$ cat src/rtl/sri_deserializer.sv
// STI serial-to-parallel receiver: rebuilds 8/16/24/32-bit words into a 2-entry ready/valid buffer.
// Word visible on po_valid the cycle after its last bit; a word completing into a full buffer is dropped (sticky overflow).

module sri_fifo #(
  parameter int DEPTH = 2,
  parameter int W     = 32
) (
  input  logic         clk,
  input  logic         rst,
  input  logic         push_vld_i,
  input  logic [W-1:0] push_dat_i,
  output logic         push_rdy_o,
  output logic         pop_vld_o,
  output logic [W-1:0] pop_dat_o,
  input  logic         pop_rdy_i
);
  localparam int PW = (DEPTH > 1) ? $clog2(DEPTH) : 1;
  localparam int CW = $clog2(DEPTH + 1);

  logic [W-1:0]  mem_q [DEPTH];
  logic [PW-1:0] rd_q;
  logic [PW-1:0] wr_q;
  logic [CW-1:0] cnt_q;
  logic          push_fire;
  logic          pop_fire;

  function automatic logic [PW-1:0] ptr_inc(input logic [PW-1:0] p);
    return (p == PW'(DEPTH - 1)) ? '0 : p + PW'(1);
  endfunction

  assign pop_vld_o  = (cnt_q != '0);
  assign pop_fire   = pop_vld_o & pop_rdy_i;
  // A full buffer still accepts a word when the head leaves in the same cycle.
  assign push_rdy_o = (cnt_q != CW'(DEPTH)) | pop_fire;
  assign push_fire  = push_vld_i & push_rdy_o;
  assign pop_dat_o  = mem_q[rd_q];

  always_ff @(posedge clk or posedge rst) begin
    if (rst) begin
      for (int i = 0; i < DEPTH; i++) mem_q[i] <= '0;
      rd_q  <= '0;
      wr_q  <= '0;
      cnt_q <= '0;
    end else begin
      if (push_fire) begin
        mem_q[wr_q] <= push_dat_i;
        wr_q        <= ptr_inc(wr_q);
      end
      if (pop_fire) rd_q <= ptr_inc(rd_q);
      case ({push_fire, pop_fire})
        2'b10:   cnt_q <= cnt_q + CW'(1);
        2'b01:   cnt_q <= cnt_q - CW'(1);
        default: cnt_q <= cnt_q;
      endcase
    end
  end
endmodule

module sri_deserializer #(
  parameter int DEPTH = 2
) (
  input  logic        clk,
  input  logic        rst,
  input  logic [1:0]  cfg_length,
  input  logic        cfg_msb,
  input  logic        si_valid,
  input  logic        si_data,
  input  logic        si_end,
  input  logic        po_ready,
  output logic        po_valid,
  output logic [31:0] po_data,
  output logic        overflow,
  output logic        busy,
  output logic        done
);
  typedef enum logic [1:0] {
    IDLE  = 2'd0,
    RECV  = 2'd1,
    ENDED = 2'd2
  } state_t;

  state_t      state_q;
  logic [4:0]  cnt_q;
  logic [1:0]  len_q;
  logic        msb_q;
  logic        end_seen_q;
  logic [31:0] sr_q;
  logic [31:0] sr_d;
  logic        overflow_q;

  logic [1:0]  cur_len;
  logic        cur_msb;
  logic [4:0]  last_idx;
  logic [31:0] sr_base;
  logic        take;
  logic        word_done;
  logic        push_rdy;

  // The first bit of a word uses the live config pins; later bits use the latched copy.
  assign cur_len  = (state_q == IDLE) ? cfg_length : len_q;
  assign cur_msb  = (state_q == IDLE) ? cfg_msb    : msb_q;
  assign last_idx = {cur_len, 3'b111};
  assign sr_base  = (state_q == IDLE) ? 32'd0 : sr_q;

  assign take = si_valid & (((state_q == IDLE) & ~si_end) | (state_q == RECV));
  assign word_done = take & (state_q == RECV) & (cnt_q == last_idx);

  always_comb begin
    sr_d = sr_base;
    if (cur_msb) begin
      sr_d = {sr_base[30:0], si_data};
    end else begin
      sr_d[cnt_q] = si_data;
    end
  end

  always_ff @(posedge clk or posedge rst) begin
    if (rst) begin
      state_q    <= IDLE;
      cnt_q      <= '0;
      len_q      <= '0;
      msb_q      <= 1'b0;
      end_seen_q <= 1'b0;
      sr_q       <= '0;
    end else begin
      case (state_q)
        IDLE: begin
          if (si_end) begin
            state_q <= ENDED;
          end else if (si_valid) begin
            len_q   <= cfg_length;
            msb_q   <= cfg_msb;
            sr_q    <= sr_d;
            cnt_q   <= 5'd1;
            state_q <= RECV;
          end
        end
        RECV: begin
          if (si_end) end_seen_q <= 1'b1;
          if (si_valid) begin
            sr_q <= sr_d;
            if (word_done) begin
              cnt_q   <= '0;
              state_q <= (end_seen_q | si_end) ? ENDED : IDLE;
            end else begin
              cnt_q <= cnt_q + 5'd1;
            end
          end
        end
        ENDED: state_q <= ENDED;
        default: state_q <= IDLE;
      endcase
    end
  end

  always_ff @(posedge clk or posedge rst) begin
    if (rst) begin
      overflow_q <= 1'b0;
    end else if (word_done & ~push_rdy) begin
      overflow_q <= 1'b1;
    end
  end

  sri_fifo #(
    .DEPTH(DEPTH),
    .W    (32)
  ) u_buf (
    .clk       (clk),
    .rst       (rst),
    .push_vld_i(word_done),
    .push_dat_i(sr_d),
    .push_rdy_o(push_rdy),
    .pop_vld_o (po_valid),
    .pop_dat_o (po_data),
    .pop_rdy_i (po_ready)
  );

  assign overflow = overflow_q;
  assign busy     = (state_q == RECV);
  // No word can be pushed once ENDED is reached, so an empty buffer there stays empty.
  assign done     = (state_q == ENDED) & ~po_valid;
endmodule

$ cat config.mk
export PLATFORM = asap7
export DESIGN_NAME = sri_deserializer
export DESIGN_NICKNAME = d
export VERILOG_FILES = /design/src/rtl/sri_deserializer.sv
export SDC_FILE = /design/constraint.sdc
export NUM_CORES = 1
export LEC_CHECK = 0
export BUFFER_PORTS_ARGS = -buffer_cell BUFx3_ASAP7_75t_R
export CAP_MARGIN = 0
export CORE_MARGIN = 1
export CORE_UTILIZATION = 26
export CORNER = BC
export DETAILED_ROUTE_END_ITERATION = 8
export GPL_ROUTABILITY_DRIVEN = 0
export PLACE_DENSITY = 0.42
export SLEW_MARGIN = 20
export SYNTH_ARGS = -nofsm -noshare
export SYNTH_HDL_FRONTEND = slang
export SYNTH_HIERARCHICAL = 1
export SYNTH_MINIMUM_KEEP_SIZE = 0
export SYNTH_SLANG_ARGS = --single-unit
$ cat constraint.sdc
# times in ps, capacitances in fF
create_clock -name clk -period 310 [get_ports clk]
set_clock_uncertainty 20 [all_clocks]
set_input_delay 46.5 -clock clk [delete_from_list [all_inputs] [get_ports clk]]
set_output_delay 46.5 -clock clk [all_outputs]
set_load 5 [all_outputs]
$ cat asap7_excerpts/config.mk
# Some lines of asap7/config.mk
# The design's config.mk overrides what is set with ?=.
export DONT_USE_CELLS          = *x1p*_ASAP7* *xp*_ASAP7*
export DONT_USE_CELLS          += SDF* ICG*
export IO_PLACER_H             ?= M4
export IO_PLACER_V             ?= M5
export MIN_ROUTING_LAYER       ?= M2
export MIN_CLK_ROUTING_LAYER   ?= M4
export MAX_ROUTING_LAYER       ?= M7
$ cat asap7_excerpts/tech.lef
# Some lines of asap7/lef/asap7_tech_1x_201209.lef
LAYER M1
  TYPE ROUTING ;
  DIRECTION VERTICAL ;
  PITCH 0.036 ;
  WIDTH 0.018 ;
END M1
LAYER M2
  TYPE ROUTING ;
  DIRECTION HORIZONTAL ;
  WIDTH 0.018 ;
  PITCH 0.045 0.036 ;
END M2
LAYER M3
  TYPE ROUTING ;
  DIRECTION VERTICAL ;
  PITCH 0.036 ;
  WIDTH 0.018 ;
END M3
LAYER M4
  TYPE ROUTING ;
  DIRECTION HORIZONTAL ;
  PITCH 0.048 ;
  WIDTH 0.024 ;
END M4
LAYER M5
  TYPE ROUTING ;
  DIRECTION VERTICAL ;
  PITCH 0.048 ;
  WIDTH 0.024 ;
END M5
LAYER M6
  TYPE ROUTING ;
  DIRECTION HORIZONTAL ;
  PITCH 0.064 ;
  WIDTH 0.032 ;
END M6
LAYER M7
  TYPE ROUTING ;
  DIRECTION VERTICAL ;
  PITCH 0.064 ;
  WIDTH 0.032 ;
  TYPE ROUTING ;
  DIRECTION VERTICAL ;
END M7
# Some lines of asap7/lef/asap7sc7p5t_28_R_1x_220121a.lef
SITE asap7sc7p5t
  CLASS CORE ;
  SIZE 0.054 BY 0.270 ;
END asap7sc7p5t
$ cat asap7_excerpts/setRC.tcl
# Some lines of asap7/setRC.tcl
# kohm/um and fF/um, for estimates until the routed wires are extracted.
set_layer_rc -layer M2 -resistance 4.62311E-02 -capacitance 1.84542E-01
set_layer_rc -layer M3 -resistance 3.63251E-02 -capacitance 1.53955E-01
set_layer_rc -layer M4 -resistance 2.03083E-02 -capacitance 1.89434E-01
set_layer_rc -layer M5 -resistance 1.93005E-02 -capacitance 1.71593E-01
set_layer_rc -layer M6 -resistance 1.18619E-02 -capacitance 1.76146E-01
set_layer_rc -layer M7 -resistance 1.25311E-02 -capacitance 1.47030E-01
set_wire_rc -signal -resistance 3.23151E-02 -capacitance 1.73323E-01
set_wire_rc -clock -resistance 5.13971E-02 -capacitance 1.44549E-01
$ cat asap7_excerpts/cells.lib
/* Excerpt of the cell library that the flow read, with its values unchanged. It holds, for a
   selection of cell families, the type with the most total area after synthesis (run 1). It also
   covers part of the worst setup path after synthesis (run 1). Delay tables are given for some arcs
   of that path, cut to the rows and columns near its slews and loads. Where several tables fit an
   arc's edges, the slowest sets its delay; tables that set no delay on this path are left out. The
   other tables are samples, cut to their first index points. All files have the units and
   conditions of the first. Everything else is left out. */
/* asap7/lib/NLDM/asap7sc7p5t_INVBUF_RVT_FF_nldm_220122.lib.gz */
library (asap7sc7p5t_INVBUF_RVT_FF_nldm_211120) {
  delay_model : table_lookup;
  capacitive_load_unit (1,ff);
  leakage_power_unit : "1pW";
  time_unit : "1ps";
  voltage_unit : "1V";
  nom_temperature : 0;
  nom_voltage : 0.77;
  operating_conditions (PVT_0P77V_0C) {
    process : 1;
    temperature : 0;
    voltage : 0.77;
  }
  lu_table_template (delay_template_7x7_x1) {
    variable_1 : input_net_transition;
    variable_2 : total_output_net_capacitance;
  }
  cell (BUFx6f_ASAP7_75t_R) {
    area : 0.1458;
    pin (Y) {
      direction : output;
      function : "A";
      timing () {
        related_pin : "A";
        timing_sense : positive_unate;
        timing_type : combinational;
        cell_fall (delay_template_7x7_x1) {
          index_1 ("10, 20, 40");
          index_2 ("5.76, 11.52");
          values ( \
            "14.9841, 17.745", \
            "18.0847, 20.795", \
            "22.59, 25.426" \
          );
        }
      }
    }
    pin (A) {
      direction : input;
      capacitance : 1.33316;
    }
  }
}
/* asap7/lib/NLDM/asap7sc7p5t_OA_RVT_FF_nldm_211120.lib.gz */
library (asap7sc7p5t_OA_RVT_FF_nldm_211120) {
  lu_table_template (delay_template_7x7_x1) {
    variable_1 : input_net_transition;
    variable_2 : total_output_net_capacitance;
  }
  power_lut_template (power_template_7x7_x1) {
    variable_1 : input_transition_time;
    variable_2 : total_output_net_capacitance;
  }
  cell (OA211x2_ASAP7_75t_R) {
    area : 0.11664;
    leakage_power () {
      value : 109.87;
    }
    pin (Y) {
      direction : output;
      function : "(A1 * B * C) + (A2 * B * C)";
      timing () {
        related_pin : "B";
        timing_sense : positive_unate;
        timing_type : combinational;
        when : "(A1 * !A2 * C)";
        cell_rise (delay_template_7x7_x1) {
          index_1 ("5, 10, 20");
          index_2 ("1.44, 2.88");
          values ( \
            "19.9853, 22.859", \
            "21.0047, 23.8775", \
            "23.1398, 26.0131" \
          );
        }
      }
      internal_power () {
        related_pin : "C";
        when : "(!A1 * A2 * B)";
        rise_power (power_template_7x7_x1) {
          index_1 ("5, 10, 20");
          index_2 ("1.44, 2.88, 5.76");
          values ( \
            "0.241871, 0.248194, 0.257926", \
            "0.239628, 0.245737, 0.255553", \
            "0.236844, 0.242005, 0.245015" \
          );
        }
      }
    }
    pin (A1) {
      direction : input;
      capacitance : 0.541166;
    }
    pin (A2) {
      direction : input;
      capacitance : 0.570419;
    }
    pin (B) {
      direction : input;
      capacitance : 0.437017;
    }
    pin (C) {
      direction : input;
      capacitance : 0.447261;
    }
  }
}
/* asap7/lib/NLDM/asap7sc7p5t_SIMPLE_RVT_FF_nldm_211120.lib.gz */
library (asap7sc7p5t_SIMPLE_RVT_FF_nldm_250407) {
  lu_table_template (delay_template_7x7) {
    variable_1 : input_net_transition;
    variable_2 : total_output_net_capacitance;
  }
  cell (NAND2x1_ASAP7_75t_R) {
    area : 0.08748;
    cell_leakage_power : 73.0228;
    leakage_power () {
      value : 73.0228;
    }
    pin (Y) {
      direction : output;
      function : "(!A) + (!B)";
    }
    pin (A) {
      direction : input;
      capacitance : 1.07898;
    }
    pin (B) {
      direction : input;
      capacitance : 1.08055;
    }
  }
  cell (OR4x1_ASAP7_75t_R) {
    area : 0.10206;
    pin (Y) {
      direction : output;
      function : "(A) + (B) + (C) + (D)";
      timing () {
        related_pin : "C";
        timing_sense : positive_unate;
        timing_type : combinational;
        cell_fall (delay_template_7x7) {
          index_1 ("5, 10");
          index_2 ("0.72, 1.44, 2.88");
          values ( \
            "25.011, 27.8934, 32.5978", \
            "25.9044, 28.7735, 33.4832" \
          );
        }
      }
    }
    pin (A) {
      direction : input;
      capacitance : 0.65693;
    }
    pin (B) {
      direction : input;
      capacitance : 0.613645;
    }
    pin (C) {
      direction : input;
      capacitance : 0.612334;
    }
    pin (D) {
      direction : input;
      capacitance : 0.630443;
    }
  }
}
/* asap7/lib/NLDM/asap7sc7p5t_SEQ_RVT_FF_nldm_220123.lib */
library (asap7sc7p5t_SEQ_RVT_FF_nldm_220123) {
  lu_table_template (delay_template_7x7) {
    variable_1 : input_net_transition;
    variable_2 : total_output_net_capacitance;
  }
  power_lut_template (passive_power_template_7x1) {
    variable_1 : input_transition_time;
  }
  cell (DFFASRHQNx1_ASAP7_75t_R) {
    area : 0.37908;
    leakage_power () {
      value : 190.671;
    }
    pin (QN) {
      direction : output;
      function : "IQN";
      timing () {
        related_pin : "CLK";
        timing_sense : non_unate;
        timing_type : rising_edge;
        cell_fall (delay_template_7x7) {
          index_1 ("5, 10");
          index_2 ("2.88, 5.76, 11.52");
          values ( \
            "46.7566, 56.3899, 71.9257", \
            "48.2945, 57.9249, 73.4601" \
          );
        }
      }
    }
    pin (CLK) {
      direction : input;
      capacitance : 0.503152;
      internal_power () {
        when : "(!D * !RESETN * !SETN * !QN)";
        rise_power (passive_power_template_7x1) {
          index_1 ("5, 10, 20");
          values ( \
            "0.3345, 0.32966, 0.324972" \
          );
        }
      }
    }
    pin (D) {
      direction : input;
      capacitance : 0.623429;
    }
    pin (RESETN) {
      direction : input;
      capacitance : 0.802909;
    }
    pin (SETN) {
      direction : input;
      capacitance : 1.16446;
    }
    ff (IQN,IQNN) {
      clear : "!SETN";
      clocked_on : "CLK";
      next_state : "!D";
      preset : "!RESETN";
    }
  }
}
Cells and area after synthesis (run 1), for the excerpt's cell types
{"cell": "DFFASRHQNx1", "count": 112, "area_um2": 42.457}
{"cell": "OA211x2", "count": 59, "area_um2": 6.882}
{"cell": "NAND2x1", "count": 76, "area_um2": 6.648}
{"cell": "OR4x1", "count": 40, "area_um2": 4.082}
{"cell": "BUFx6f", "count": 7, "area_um2": 1.021}
{"cell": "types not in the excerpt (36)", "count": 555, "area_um2": 53.013}
{"cell": "all cells", "count": 849, "area_um2": 114.103}

Cell delays on the worst setup path before layout (run 1)
Ideal clock, no wire load.
{"block": "synth_launch", "kind": "reg-to-reg", "launch_clock_arrival_ps": 0.0}
{"cell": "DFFASRHQNx1", "pins": "CLK -> QN", "edge_in_out": "rise -> fall", "input_transition_ps": 0.0, "fanout": 7, "output_load_fF": 4.66, "arc_delay_ps": 51.2}
{"cell": "BUFx2", "pins": "A -> Y", "edge_in_out": "fall -> fall", "input_transition_ps": 35.3, "fanout": 10, "output_load_fF": 6.07, "arc_delay_ps": 28.4}
{"cell": "OR4x1", "pins": "B -> Y", "edge_in_out": "fall -> fall", "input_transition_ps": 18.7, "fanout": 1, "output_load_fF": 0.61, "arc_delay_ps": 26.1}
{"cell": "OR4x1", "pins": "C -> Y", "edge_in_out": "fall -> fall", "input_transition_ps": 9.4, "fanout": 3, "output_load_fF": 2.32, "arc_delay_ps": 31.5}
{"cell": "NOR2x1", "pins": "B -> Y", "edge_in_out": "fall -> rise", "input_transition_ps": 18.0, "fanout": 5, "output_load_fF": 4.71, "arc_delay_ps": 20.5}
{"cell": "INVx2", "pins": "A -> Y", "edge_in_out": "rise -> fall", "input_transition_ps": 31.7, "fanout": 3, "output_load_fF": 2.60, "arc_delay_ps": 10.8}
{"cell": "BUFx6f", "pins": "A -> Y", "edge_in_out": "fall -> fall", "input_transition_ps": 13.3, "fanout": 10, "output_load_fF": 6.65, "arc_delay_ps": 16.4}
{"cell": "BUFx3", "pins": "A -> Y", "edge_in_out": "fall -> fall", "input_transition_ps": 9.2, "fanout": 10, "output_load_fF": 10.79, "arc_delay_ps": 22.0}
{"cell": "OAI21x1", "pins": "A2 -> Y", "edge_in_out": "fall -> rise", "input_transition_ps": 20.8, "fanout": 1, "output_load_fF": 0.44, "arc_delay_ps": 9.9}
{"cell": "OA211x2", "pins": "B -> Y", "edge_in_out": "rise -> rise", "input_transition_ps": 14.1, "fanout": 1, "output_load_fF": 0.62, "arc_delay_ps": 20.2}
{"block": "synth_capture", "arrival_ps": 237.1, "required_ps": 275.2, "path_slack_ps": 38.1}

==> results of run 1 <==
-- power by group --
group	internal (mW)	leakage (nW)	switching, mW	total (mW)
logic	0.0568	56.2	0.0824	0.139
clock network	0.0937	1.11	0.193	0.287
registers	0.448	14.0	0.00783	0.456
-- flip-flops by register name, summed over array words and instances (netlist names) --
signal       count
cnt_q            5
overflow         1
u_buf/mem_q     64
u_buf/cnt_q      2
u_buf/wr_q       1
sr_q            32
state_q          2
u_buf/rd_q       1
end_seen_q       1
len_q            2
msb_q            1
-- critical path: stages (launching register included) --
cell                     delay, ps
DFFASRHQNx1_ASAP7_75t_R         65
NAND2x2_ASAP7_75t_R             29
OA21x2_ASAP7_75t_R              22
XNOR2x2_ASAP7_75t_R             28
NOR2x1_ASAP7_75t_R              22
INVx2_ASAP7_75t_R               23
BUFx6f_ASAP7_75t_R              25
OR3x1_ASAP7_75t_R               26
OA211x2_ASAP7_75t_R             22
-- layout by cell type (no fill, tap or decap), types with 3 or more instances in the layout --
cell type                instances
AO32x1_ASAP7_75t_R              12
AOI21x1_ASAP7_75t_R              6
XNOR2x2_ASAP7_75t_R              4
OR4x1_ASAP7_75t_R               40
OA211x2_ASAP7_75t_R             59
OA21x2_ASAP7_75t_R              67
NAND2x1_ASAP7_75t_R             76
BUFx6f_ASAP7_75t_R               5
OAI21x1_ASAP7_75t_R             33
OR3x1_ASAP7_75t_R               55
BUFx2_ASAP7_75t_R               11
AOI22x1_ASAP7_75t_R             31
AND4x1_ASAP7_75t_R               6
OR2x2_ASAP7_75t_R               14
INVx4_ASAP7_75t_R                3
BUFx4_ASAP7_75t_R                9
INVx1_ASAP7_75t_R              123
AND2x2_ASAP7_75t_R              13
INVx2_ASAP7_75t_R                3
AOI211x1_ASAP7_75t_R            10
AO211x2_ASAP7_75t_R             12
TIEHIx1_ASAP7_75t_R            112
AO21x1_ASAP7_75t_R              12
DFFASRHQNx1_ASAP7_75t_R        112
OA31x2_ASAP7_75t_R              12
OR3x2_ASAP7_75t_R                4
NOR2x1_ASAP7_75t_R               7
AND3x1_ASAP7_75t_R              44
BUFx3_ASAP7_75t_R               72
-- synth_stat cells (2+ instances only) --
library cell / n / area [um2]
OA31x2_ASAP7_75t_R: 12 / 2.62
AO21x1_ASAP7_75t_R: 13 / 1.14
OAI21x1_ASAP7_75t_R: 33 / 3.85
AND4x1_ASAP7_75t_R: 6 / 0.612
INVx1_ASAP7_75t_R: 124 / 5.42
BUFx4f_ASAP7_75t_R: 11 / 1.28
AOI211x1_ASAP7_75t_R: 10 / 1.75
OR3x2_ASAP7_75t_R: 4 / 0.408
OR4x1_ASAP7_75t_R: 40 / 4.08
AOI22x1_ASAP7_75t_R: 31 / 4.52
OA211x2_ASAP7_75t_R: 59 / 6.88
BUFx6f_ASAP7_75t_R: 7 / 1.02
BUFx3_ASAP7_75t_R: 18 / 1.57
INVx2_ASAP7_75t_R: 2 / 0.117
BUFx12f_ASAP7_75t_R: 3 / 0.787
NAND2x1_ASAP7_75t_R: 76 / 6.65
AO211x2_ASAP7_75t_R: 12 / 2.80
AOI21x1_ASAP7_75t_R: 6 / 0.700
BUFx2_ASAP7_75t_R: 38 / 2.77
DFFASRHQNx1_ASAP7_75t_R: 112 / 42.5
OR3x1_ASAP7_75t_R: 55 / 4.81
OA21x2_ASAP7_75t_R: 67 / 6.84
AO32x1_ASAP7_75t_R: 12 / 1.40
AND3x1_ASAP7_75t_R: 44 / 3.85
AO221x1_ASAP7_75t_R: 2 / 0.292
OR2x2_ASAP7_75t_R: 14 / 1.22
NOR2x1_ASAP7_75t_R: 7 / 0.612
TIEHIx1_ASAP7_75t_R: 2 / 0.0875
XNOR2x2_ASAP7_75t_R: 4 / 0.642
INVx4_ASAP7_75t_R: 2 / 0.175
AND2x2_ASAP7_75t_R: 13 / 1.14
-- what timing repair did --
item                                   4_1_cts  5_1_grt
hold buffers                                11        0
endpoints found under the hold margin       32        0
resized for setup                            0        0
setup endpoints to repair                    0        0
-- worst min path at each step --
stage | from | end | slack, ps | cells past startpoint
6_report | cfg_length[0] | len_q[0] | 8 | 4
5_1_grt | cfg_length[0] | len_q[0] | 3 | 4
4_1_cts | cfg_length[0] | len_q[0] | 4 | 4
3_5_place_dp | u_buf/mem_q[34] | u_buf/mem_q[34] | 19 | 1
3_3_place_gp | u_buf/mem_q[57] | u_buf/mem_q[57] | 19 | 1
2_1_floorplan | u_buf/mem_q[32] | u_buf/mem_q[32] | 17 | 1
-- layer usage --
layer  share of wire, %  GRT usage (%)  vias up
M3                   48           12.8      337
M5                  1.6           1.59        0
M6                    0              0        0
M1                    -              -     3103
M2                   45           17.2     4894
M7                    0              0        -
M4                  5.7           1.43       43
-- kinds of logic after synthesis --
| logic type | share of synthesized area (%) |
|---|---|
| buf+inv | 11.8 |
| simple gates | 21.0 |
| other cells | 0.0767 |
| flops | 37.2 |
| xor+xnor | 0.703 |
| compound gates | 29.2 |
-- per-stage QoR --
step | worst slack [ps] | util [%]
after floorplan | 38.1 | -
after global placement | 24.0 | 28.3
after detailed placement | 19.3 | 28.3
after CTS | 16.0 | 28.8
after global routing | 3.46 | 28.8
final | 5.84 | 28.8
-- area by class of cell --
cell class	instances	area [um2]
Sequential cell	112	42.5
Inverter	129	5.85
Tie cell	112	4.90
Multi-Input combinational cell	528	58.1
Timing Repair Buffer	88	7.83
Clock buffer	10	1.09
Fill cell	2090	309
Clock inverter	4	0.365
Tap cell	154	4.49
==> metrics.txt, run 1 <==
# TYPE chip_impl_metric gauge
chip_impl_info{name="outcome",value="completed"} 1
chip_impl_metric{name="routed-wl-m4",unit="um"} 169
chip_impl_metric{name="post_synthesis_instance_area",unit="um2"} 114
chip_impl_metric{name="grt_util_all_layers",unit="%"} 6.76
chip_impl_metric{name="worst_case_register_to_register_setup_slack",unit="ps"} 6
chip_impl_metric{name="route.m3.wl",unit="um"} 1410
chip_impl_metric{name="period_share",unit="%"} 98.1
chip_impl_metric{name="dpl_cell_area",unit="um2"} 123
chip_impl_metric{name="placed_cells_incl_taps",unit=""} 1112
chip_impl_info{name="crit-reg2reg-capture",value="u_buf/mem_q[25]"} 1
chip_impl_metric{name="seq_area_frac_synth",unit="%"} 37.2
chip_impl_metric{name="nNetsFinal",unit=""} 989
chip_impl_info{name="synth-main-ff-cell",value="DFFASRHQNx1_ASAP7_75t_R"} 1
chip_impl_metric{name="wl_per_cell",unit="um"} 2.60
chip_impl_metric{name="path_clk_slew",unit="ps"} 22
chip_impl_metric{name="buffers_from_clock_root_to_sink_at_most",unit=""} 2
chip_impl_info{name="timing.critical_path.to_type",value="register"} 1
chip_impl_metric{name="dr.first_iter.drc_count",unit=""} 272
chip_impl_info{name="cp-start-kind",value="register"} 1
chip_impl_info{name="cts_tree",value="built"} 1
chip_impl_metric{name="post-dp-hpwl",unit="um"} 2000
chip_impl_metric{name="num_vias",unit=""} 8377
chip_impl_metric{name="floorplan.rows",unit=""} 77
chip_impl_metric{name="postRouteAntennaNets",unit=""} 0
chip_impl_metric{name="timing.hold.ws",unit="ps"} 8.05
chip_impl_metric{name="cp_max_fo",unit=""} 29
chip_impl_metric{name="timing.final.setup_violations",unit=""} 0
chip_impl_metric{name="fmaxAchievable",unit="GHz"} 3.29
chip_impl_metric{name="detail_route.drc_violations",unit=""} 0
chip_impl_metric{name="worst-r2r-cell-count",unit=""} 8
chip_impl_metric{name="drive_gt1_share",unit="%"} 30.5
chip_impl_metric{name="globalRouteOverflowTotal",unit=""} 0
chip_impl_metric{name="antenna_cells",unit=""} 0
chip_impl_metric{name="synth.lib_cells_used.distinct",unit=""} 41
chip_impl_metric{name="power.density",unit="nW/um2"} 7050
chip_impl_metric{name="design_area",unit="um2"} 125
chip_impl_metric{name="critical_path_arrival",unit="ps"} 334
chip_impl_metric{name="numCtsBuffers",unit=""} 9
chip_impl_metric{name="max_transition_viols_final",unit=""} 0
chip_impl_metric{name="clock_sinks",unit=""} 112
chip_impl_metric{name="number_of_global_route_vias_before_repair",unit=""} 7306
chip_impl_metric{name="wirelength_m2",unit="um"} 1330
chip_impl_metric{name="first_pass_grt_wire_length",unit="um"} 4420
chip_impl_metric{name="area.growth.synth_to_final",unit="%"} 9.65
chip_impl_info{name="holdCritPathClass",value="in2reg"} 1
chip_impl_info{name="worstSetupStartpoint",value="state_q[1]"} 1
chip_impl_metric{name="core",unit="um2"} 434
chip_impl_metric{name="synthesis.instances",unit=""} 849
chip_impl_metric{name="numPortBuffers",unit=""} 44
chip_impl_metric{name="grt_max_degree",unit=""} 66
chip_impl_metric{name="synth-warning-count",unit=""} 33
chip_impl_metric{name="detail_route.vias_per_cell",unit=""} 7.37
chip_impl_metric{name="io_pins",unit=""} 45
chip_impl_metric{name="postRouteWirelength",unit="um"} 2960
chip_impl_metric{name="synth_async_sr_flop_share",unit="%"} 100
chip_impl_metric{name="relSlewSlack",unit="%"} 59.8
chip_impl_info{name="setup_repair_after_global_routing_missed_its_margin",value="no"} 1
chip_impl_info{name="critPathKind",value="reg2reg"} 1
chip_impl_metric{name="worstSkewPairLatency",unit="ps"} 55
chip_impl_metric{name="report.power.total",unit="mW"} 0.882
chip_impl_metric{name="post_layout_nonfiller_instances",unit=""} 1137
chip_impl_metric{name="die-area",unit="um2"} 527
chip_impl_metric{name="die-height",unit="um"} 22.9
chip_impl_metric{name="die_x",unit="um"} 22.9
chip_impl_metric{name="synth-seq-cells",unit=""} 112
chip_impl_metric{name="hold_viol_final",unit=""} 0
chip_impl_metric{name="power_leakage",unit="nW"} 71.3
chip_impl_info{name="reg2reg_from",value="state_q[1]"} 1
chip_impl_metric{name="level_count_of_the_clock_h_tree",unit=""} 3
chip_impl_info{name="clockRootBuffer",value="BUFx4_ASAP7_75t_R"} 1
chip_impl_metric{name="peakVddDrop",unit="V"} 0.00227
chip_impl_metric{name="post-route-min-period",unit="ps"} 304
chip_impl_metric{name="postCtsSetupRepairBufs",unit=""} 0
chip_impl_metric{name="firstDrtPassIters",unit=""} 3
chip_impl_metric{name="synth.avg_cell_area",unit="um2"} 0.134
chip_impl_metric{name="worst-slew-pin-transition",unit="ps"} 128
chip_impl_metric{name="worstPathRequired",unit="ps"} 340
chip_impl_metric{name="initial_util",unit="%"} 26.3
chip_impl_metric{name="tns",unit="ps"} 0
chip_impl_metric{name="maxcap_violations",unit=""} 0
chip_impl_info{name="crit_path_end",value="u_buf/mem_q[25]"} 1
Power figures use the tool's default switching activity.
==> run 2, diff against run 1 <==
--- a/config.mk
+++ b/config.mk
@@ -10,6 +10,7 @@
 export CORE_MARGIN = 1
 export CORE_UTILIZATION = 26
 export CORNER = BC
+export CTS_BUF_LIST = BUFx4_ASAP7_75t_R
 export DETAILED_ROUTE_END_ITERATION = 8
 export GPL_ROUTABILITY_DRIVEN = 0
 export PLACE_DENSITY = 0.42
==> metrics.txt, run 2 (synthesized netlist as in run 1, its figures left out) <==
# TYPE chip_impl_metric gauge
chip_impl_metric{name="cts-resized-gates",unit=""} 0
chip_impl_metric{name="globalRouteOverflowTotal",unit=""} 0
chip_impl_metric{name="num_vias",unit=""} 8434
chip_impl_info{name="critPathSlowestCell",value="DFFASRHQNx1_ASAP7_75t_R"} 1
chip_impl_metric{name="max_transition_viols_final",unit=""} 0
chip_impl_metric{name="core",unit="um2"} 434
chip_impl_metric{name="post-route-min-period",unit="ps"} 304
chip_impl_metric{name="worstSkewPairLatency",unit="ps"} 55
chip_impl_info{name="critPathKind",value="reg2reg"} 1
chip_impl_metric{name="die-height",unit="um"} 22.9
chip_impl_info{name="timing.critical_path.to_type",value="register"} 1
chip_impl_info{name="cts_tree",value="built"} 1
chip_impl_metric{name="timing.hold.ws",unit="ps"} 7.84
chip_impl_metric{name="critPathBufInv",unit=""} 2
chip_impl_metric{name="initial_util",unit="%"} 26.3
chip_impl_metric{name="dr.first_iter.drc_count",unit=""} 243
chip_impl_metric{name="maxcap_violations",unit=""} 0
chip_impl_metric{name="hold_viol_final",unit=""} 0
chip_impl_metric{name="wirelength_m2",unit="um"} 1340
chip_impl_info{name="setup_repair_after_global_routing_missed_its_margin",value="no"} 1
chip_impl_metric{name="antenna_cells",unit=""} 0
chip_impl_metric{name="numCtsBuffers",unit=""} 9
chip_impl_metric{name="critical_path.max_stage_delay",unit="ps"} 65
chip_impl_metric{name="route.m3.wl",unit="um"} 1400
chip_impl_metric{name="postCtsSetupRepairBufs",unit=""} 0
chip_impl_metric{name="design_area",unit="um2"} 125
chip_impl_metric{name="power.density",unit="nW/um2"} 6960
chip_impl_metric{name="fmaxAchievable",unit="GHz"} 3.29
chip_impl_metric{name="fillcell_total",unit=""} 2092
chip_impl_metric{name="number_of_global_route_vias_before_repair",unit=""} 7302
chip_impl_info{name="layout.cells.most_common_list",value="123 x INVx1_ASAP7_75t_R, 112 x DFFASRHQNx1_ASAP7_75t_R, 112 x TIEHIx1_ASAP7_75t_R"} 1
chip_impl_metric{name="power_leakage",unit="nW"} 71.1
chip_impl_metric{name="peakVddDrop",unit="V"} 0.00194
chip_impl_info{name="mostFrequentLayoutCell",value="INVx1_ASAP7_75t_R"} 1
chip_impl_metric{name="relSlewSlack",unit="%"} 59.8
chip_impl_metric{name="grt_util_all_layers",unit="%"} 6.76
chip_impl_metric{name="firstDrtPassIters",unit=""} 3
chip_impl_metric{name="first_pass_grt_wire_length",unit="um"} 4420
chip_impl_info{name="holdCritPathClass",value="in2reg"} 1
chip_impl_info{name="outcome",value="completed"} 1
chip_impl_metric{name="largest_register_ffs",unit=""} 64
chip_impl_metric{name="drive_gt1_share",unit="%"} 30.5
chip_impl_info{name="critPathTopFamily",value="simple AND/OR/NAND/NOR gates"} 1
chip_impl_metric{name="die_x",unit="um"} 22.9
chip_impl_info{name="worstPathCellList",value="NAND2x2 -> OA21x2 -> XNOR2x2 -> NOR2x1 -> INVx2 -> BUFx6f -> OR3x1 -> OA211x2"} 1
chip_impl_info{name="reg_top3",value="u_buf/mem_q (64), sr_q (32), cnt_q (5)"} 1
chip_impl_metric{name="timing.final.setup_violations",unit=""} 0
chip_impl_metric{name="post-dp-hpwl",unit="um"} 2000
chip_impl_metric{name="io_pins",unit=""} 45
chip_impl_metric{name="clock_sinks",unit=""} 112
chip_impl_metric{name="period_share",unit="%"} 98.0
chip_impl_metric{name="worst-slew-pin-transition",unit="ps"} 129
chip_impl_metric{name="area.growth.synth_to_final",unit="%"} 9.54
chip_impl_metric{name="worstPathRequired",unit="ps"} 340
chip_impl_metric{name="postRouteWirelength",unit="um"} 2960
chip_impl_metric{name="routed-wl-m4",unit="um"} 169
chip_impl_metric{name="cp_max_fo",unit=""} 24
chip_impl_metric{name="floorplan.rows",unit=""} 77
chip_impl_metric{name="nNetsFinal",unit=""} 989
chip_impl_metric{name="detail_route.drc_violations",unit=""} 0
chip_impl_metric{name="buffers_from_clock_root_to_sink_at_most",unit=""} 2
chip_impl_metric{name="level_count_of_the_clock_h_tree",unit=""} 3
chip_impl_metric{name="critical_path_arrival",unit="ps"} 333
chip_impl_metric{name="wl_per_cell",unit="um"} 2.60
chip_impl_metric{name="path_clk_slew",unit="ps"} 22
chip_impl_info{name="cp-start-kind",value="register"} 1
chip_impl_metric{name="dpl_cell_area",unit="um2"} 123
chip_impl_metric{name="tns",unit="ps"} 0
chip_impl_info{name="max_flop_register",value="u_buf/mem_q"} 1
chip_impl_metric{name="postRouteAntennaNets",unit=""} 0
chip_impl_metric{name="grt_max_degree",unit=""} 66
chip_impl_metric{name="detail_route.vias_per_cell",unit=""} 7.42
chip_impl_metric{name="die-area",unit="um2"} 527
chip_impl_info{name="clockRootBuffer",value="BUFx4_ASAP7_75t_R"} 1
chip_impl_metric{name="numPortBuffers",unit=""} 44
==> run 2: per-layer routing <==
layer	part of all wire (%)	global-route usage [%]
M2	45	17.2
M3	47	12.8
M4	5.7	1.43
M5	1.6	1.59
M6	0	0
M7	0	0
==> run 2: power by group <==
part / switching [mW] / leakage [nW] / internal [mW]
Combinational: 0.0824 / 56.2 / 0.0568
Sequential: 0.00781 / 14.0 / 0.448
Clock: 0.194 / 0.995 / 0.0803
Total: 0.284 / 71.1 / 0.585
==> run 2: path summary, 6_finish.rpt <==
check                           slack (ps)  cells after the start               to             from
worst min register to register          19                      1  u_buf/mem_q[34]  u_buf/mem_q[34]
min in group asynchronous                9                      4         sr_q[26]              rst
worst max-delay path                     6                      8   u_buf/mem_q[0]       state_q[1]
worst min-delay path                     8                      4         len_q[0]    cfg_length[0]
worst max register to register           6                      8   u_buf/mem_q[0]       state_q[1]
max in group asynchronous              184                      5  u_buf/mem_q[32]              rst
==> run 2: metrics by stage <==
step	std cells	power, mW	setup WS (ps)	utilization (%)
2_1_floorplan	959	0.580	38.1	-
3_3_place_gp	1112	0.607	24.0	28.3
3_5_place_dp	1112	0.608	19.3	28.3
4_1_cts	1137	0.881	16.0	28.8
5_1_grt	1137	0.903	3.46	28.8
6_report	1137	0.870	6.14	28.8
==> run 2: area by class of cell <==
| class | count | area, um2 | share of cell area (%) |
|---|---|---|---|
| Multi-Input combinational cell | 528 | 58.1 | 46.5 |
| Tap cell | 154 | 4.49 | 3.59 |
| Inverter | 129 | 5.85 | 4.68 |
| Timing Repair Buffer | 88 | 7.83 | 6.26 |
| Sequential cell | 112 | 42.5 | 34.0 |
| Tie cell | 112 | 4.90 | 3.92 |
| Clock inverter | 5 | 0.423 | 0.338 |
| Clock buffer | 9 | 0.919 | 0.735 |
==> run 2: what timing repair did <==
| action | CTS | global route |
|---|---|---|
| setup endpoints to repair | 0 | 0 |
| hold buffers | 11 | 0 |
| hold endpoints to repair | 32 | 0 |
==> run 2: worst reg2reg max path: cells and delay by family (launching register included) <==
family | cells | stage delay [ps]
simple gates | 3 | 91
flops | 1 | 65
buf+inv | 2 | 51
compound gates | 2 | 45
xor+xnor | 1 | 28
==> run 3, diff against run 2 <==
==> constraint.sdc (replaced) <==
# times in ps, capacitances in fF
create_clock -name clk -period 310 [get_ports clk]
set_clock_uncertainty 20 [all_clocks]
set_input_delay 46.5 -clock clk [delete_from_list [all_inputs] [get_ports clk]]
set_output_delay 46.5 -clock clk [all_outputs]
set_load 2 [all_outputs]
==> metrics.txt, run 3 (synthesized netlist as in run 1, its figures left out) <==
# TYPE chip_impl_metric gauge
chip_impl_info{name="outcome",value="completed"} 1
chip_impl_metric{name="p_comb_share",unit="%"} 14.9
chip_impl_metric{name="relSlewSlack",unit="%"} 59.1
chip_impl_info{name="crit_path_end",value="u_buf/mem_q[23]"} 1
chip_impl_metric{name="dpl_cell_area",unit="um2"} 123
chip_impl_metric{name="wirelength_m2",unit="um"} 1340
chip_impl_metric{name="clock_sinks",unit=""} 112
chip_impl_metric{name="clockPowerShare",unit="%"} 32.7
chip_impl_metric{name="core",unit="um2"} 434
chip_impl_info{name="worstSetupStartpoint",value="state_q[0]"} 1
chip_impl_metric{name="fillcell_total",unit=""} 2091
chip_impl_metric{name="nNetsFinal",unit=""} 990
chip_impl_metric{name="dr.first_iter.drc_count",unit=""} 170
chip_impl_metric{name="grt_util_all_layers",unit="%"} 6.80
chip_impl_metric{name="intPower",unit="mW"} 0.598
chip_impl_metric{name="period_share",unit="%"} 95.1
chip_impl_metric{name="postRouteAntennaNets",unit=""} 0
chip_impl_metric{name="critical_path_arrival",unit="ps"} 325
chip_impl_metric{name="cp_max_fo",unit=""} 29
chip_impl_metric{name="worstPathRequired",unit="ps"} 340
chip_impl_metric{name="firstDrtPassIters",unit=""} 4
chip_impl_metric{name="maxcap_violations",unit=""} 0
chip_impl_metric{name="power_frac_seq",unit="%"} 52.4
chip_impl_info{name="reg_top3",value="u_buf/mem_q (64), sr_q (32), cnt_q (5)"} 1
chip_impl_info{name="holdCritPathClass",value="in2reg"} 1
chip_impl_metric{name="die-area",unit="um2"} 527
chip_impl_metric{name="die-height",unit="um"} 22.9
chip_impl_metric{name="placed_cells_incl_taps",unit=""} 1113
chip_impl_metric{name="timing.final.setup_violations",unit=""} 0
chip_impl_info{name="max_flop_register",value="u_buf/mem_q"} 1
chip_impl_metric{name="globalRouteOverflowTotal",unit=""} 0
chip_impl_metric{name="area.growth.synth_to_final",unit="%"} 9.79
chip_impl_metric{name="max_transition_viols_final",unit=""} 0
chip_impl_metric{name="initial_util",unit="%"} 26.3
chip_impl_metric{name="numPortBuffers",unit=""} 44
chip_impl_info{name="clockRootBuffer",value="BUFx4_ASAP7_75t_R"} 1
chip_impl_metric{name="post_layout_nonfiller_instances",unit=""} 1139
chip_impl_metric{name="buffers_from_clock_root_to_sink_at_most",unit=""} 2
chip_impl_info{name="critPathTopFamily",value="simple AND/OR/NAND/NOR gates"} 1
chip_impl_info{name="cts_tree",value="built"} 1
chip_impl_metric{name="fmaxAchievable",unit="GHz"} 3.39
chip_impl_metric{name="power.density",unit="nW/um2"} 6950
chip_impl_metric{name="worst-r2r-cell-count",unit=""} 8
chip_impl_metric{name="worst-slew-pin-transition",unit="ps"} 131
chip_impl_metric{name="route.m3.wl",unit="um"} 1390
chip_impl_metric{name="path_clk_slew",unit="ps"} 23
chip_impl_metric{name="level_count_of_the_clock_h_tree",unit=""} 3
chip_impl_metric{name="path_depth",unit=""} 8
chip_impl_info{name="crit-reg2reg-capture",value="u_buf/mem_q[23]"} 1
chip_impl_metric{name="peakVddDrop",unit="V"} 0.00214
chip_impl_metric{name="placement.setup.worst_slack",unit="ps"} 25.8
chip_impl_info{name="holdCritStartpoint",value="cfg_length[0]"} 1
chip_impl_metric{name="drive_gt1_share",unit="%"} 30.7
chip_impl_metric{name="design_area",unit="um2"} 125
chip_impl_info{name="cp-start-kind",value="register"} 1
chip_impl_metric{name="worstSkewPairLatency",unit="ps"} 55
chip_impl_metric{name="hold_viol_final",unit=""} 0
chip_impl_info{name="setup_repair_after_global_routing_missed_its_margin",value="no"} 1
chip_impl_metric{name="io_pins",unit=""} 45
chip_impl_metric{name="die_x",unit="um"} 22.9
chip_impl_metric{name="power_leakage",unit="nW"} 71.5
chip_impl_metric{name="num_vias",unit=""} 8449
chip_impl_metric{name="critPathBufInv",unit=""} 2
chip_impl_info{name="critPathSlowestCell",value="DFFASRHQNx1_ASAP7_75t_R"} 1
chip_impl_metric{name="critical_path.max_stage_delay",unit="ps"} 56
chip_impl_metric{name="detail_route.vias_per_cell",unit=""} 7.42
chip_impl_metric{name="cts-resized-gates",unit=""} 0
chip_impl_metric{name="post-dp-hpwl",unit="um"} 1990
chip_impl_metric{name="wl_per_cell",unit="um"} 2.59
chip_impl_info{name="mostFrequentLayoutCell",value="INVx1_ASAP7_75t_R"} 1
chip_impl_metric{name="worst_case_register_to_register_setup_slack",unit="ps"} 15
chip_impl_metric{name="detail_route.drc_violations",unit=""} 0
chip_impl_info{name="reg2reg_from",value="state_q[0]"} 1
chip_impl_metric{name="postRouteWirelength",unit="um"} 2950
chip_impl_metric{name="routed-wl-m4",unit="um"} 167
chip_impl_metric{name="util_after_layout",unit="%"} 28.8
chip_impl_metric{name="sw_frac_of_total",unit="%"} 31.3
chip_impl_metric{name="number_of_global_route_vias_before_repair",unit=""} 7391
chip_impl_metric{name="grt_max_degree",unit=""} 82
chip_impl_metric{name="first_pass_grt_wire_length",unit="um"} 4450
chip_impl_metric{name="antenna_cells",unit=""} 0
chip_impl_info{name="critPathKind",value="reg2reg"} 1
chip_impl_metric{name="netSwitchingPower",unit="mW"} 0.272
chip_impl_metric{name="floorplan.rows",unit=""} 77
chip_impl_metric{name="numCtsBuffers",unit=""} 9
chip_impl_metric{name="post-route-min-period",unit="ps"} 295
chip_impl_metric{name="largest_register_ffs",unit=""} 64
chip_impl_info{name="timing.critical_path.to_type",value="register"} 1
chip_impl_info{name="worstPathCellList",value="NAND2x2 -> OA21x2 -> XNOR2x2 -> NOR2x1 -> INVx2 -> BUFx6f -> OR3x1 -> OA211x2"} 1
chip_impl_metric{name="tns",unit="ps"} 0
chip_impl_metric{name="layout_setup_ws",unit="ps"} 15.0
chip_impl_info{name="layout.cells.most_common_list",value="123 x INVx1_ASAP7_75t_R, 112 x DFFASRHQNx1_ASAP7_75t_R, 112 x TIEHIx1_ASAP7_75t_R"} 1
[run 3: what timing repair did]
action,in CTS,in global routing
setup buffers,0,0
hold endpoints to repair,35,0
hold buffers,11,0
[run 3: worst min-delay path by stage]
stage / slack, ps / endpoint / depth (start not counted)
2_1_floorplan: 17 / u_buf/mem_q[32] / 1
3_5_place_dp: 19 / u_buf/mem_q[47] / 1
3_3_place_gp: 19 / u_buf/mem_q[45] / 1
4_1_cts: 4 / len_q[0] / 4
5_1_grt: 4 / len_q[0] / 4
6_report: 9 / len_q[0] / 4
[run 3: power by group through the flow]
| stage | Clock [mW] | Combinational (mW) | Sequential (mW) |
|---|---|---|---|
| 5_1_grt | 0.310 | 0.138 | 0.457 |
| 6_report | 0.285 | 0.130 | 0.456 |
| 3_5_place_dp | 0 | 0.128 | 0.470 |
| 2_1_floorplan | 0 | 0.0990 | 0.472 |
| 3_3_place_gp | 0 | 0.127 | 0.470 |
| 4_1_cts | 0.297 | 0.131 | 0.456 |
[run 3: through the flow]
step / power (mW) / hold slack, ps
after floorplan: 0.571 / 17.5
after global placement: 0.598 / 18.6
after detailed placement: 0.598 / 18.8
after CTS: 0.884 / 4.46
after global routing: 0.905 / 4.26
final: 0.871 / 8.59
[run 3: area by class of cell]
cell class	instances	area, um2	share of cell area (%)
Clock buffer	11	1.12	0.896
Clock inverter	4	0.350	0.279
Inverter	129	5.85	4.67
Multi-Input combinational cell	528	58.1	46.4
Sequential cell	112	42.5	33.9
Tap cell	154	4.49	3.58
Tie cell	112	4.90	3.91
Timing Repair Buffer	89	7.98	6.37
[run 3: worst register-to-register path, stage by stage (launching register included)]
cell and delay (ps):
DFFASRHQNx1_ASAP7_75t_R 56, NAND2x2_ASAP7_75t_R 27, OA21x2_ASAP7_75t_R 22, XNOR2x2_ASAP7_75t_R 28, NOR2x1_ASAP7_75t_R 22, INVx2_ASAP7_75t_R 26
BUFx6f_ASAP7_75t_R 24, OR3x1_ASAP7_75t_R 45, OA211x2_ASAP7_75t_R 22
[run 3: routing by layer]
layer	vias to the layer above	track usage (%)	part of all wire, %
M1	3106	-	-
M7	-	0	0
M4	36	1.62	5.7
M5	0	1.49	1.5
M2	4955	17.3	46
M3	352	12.8	47
M6	0	0	0
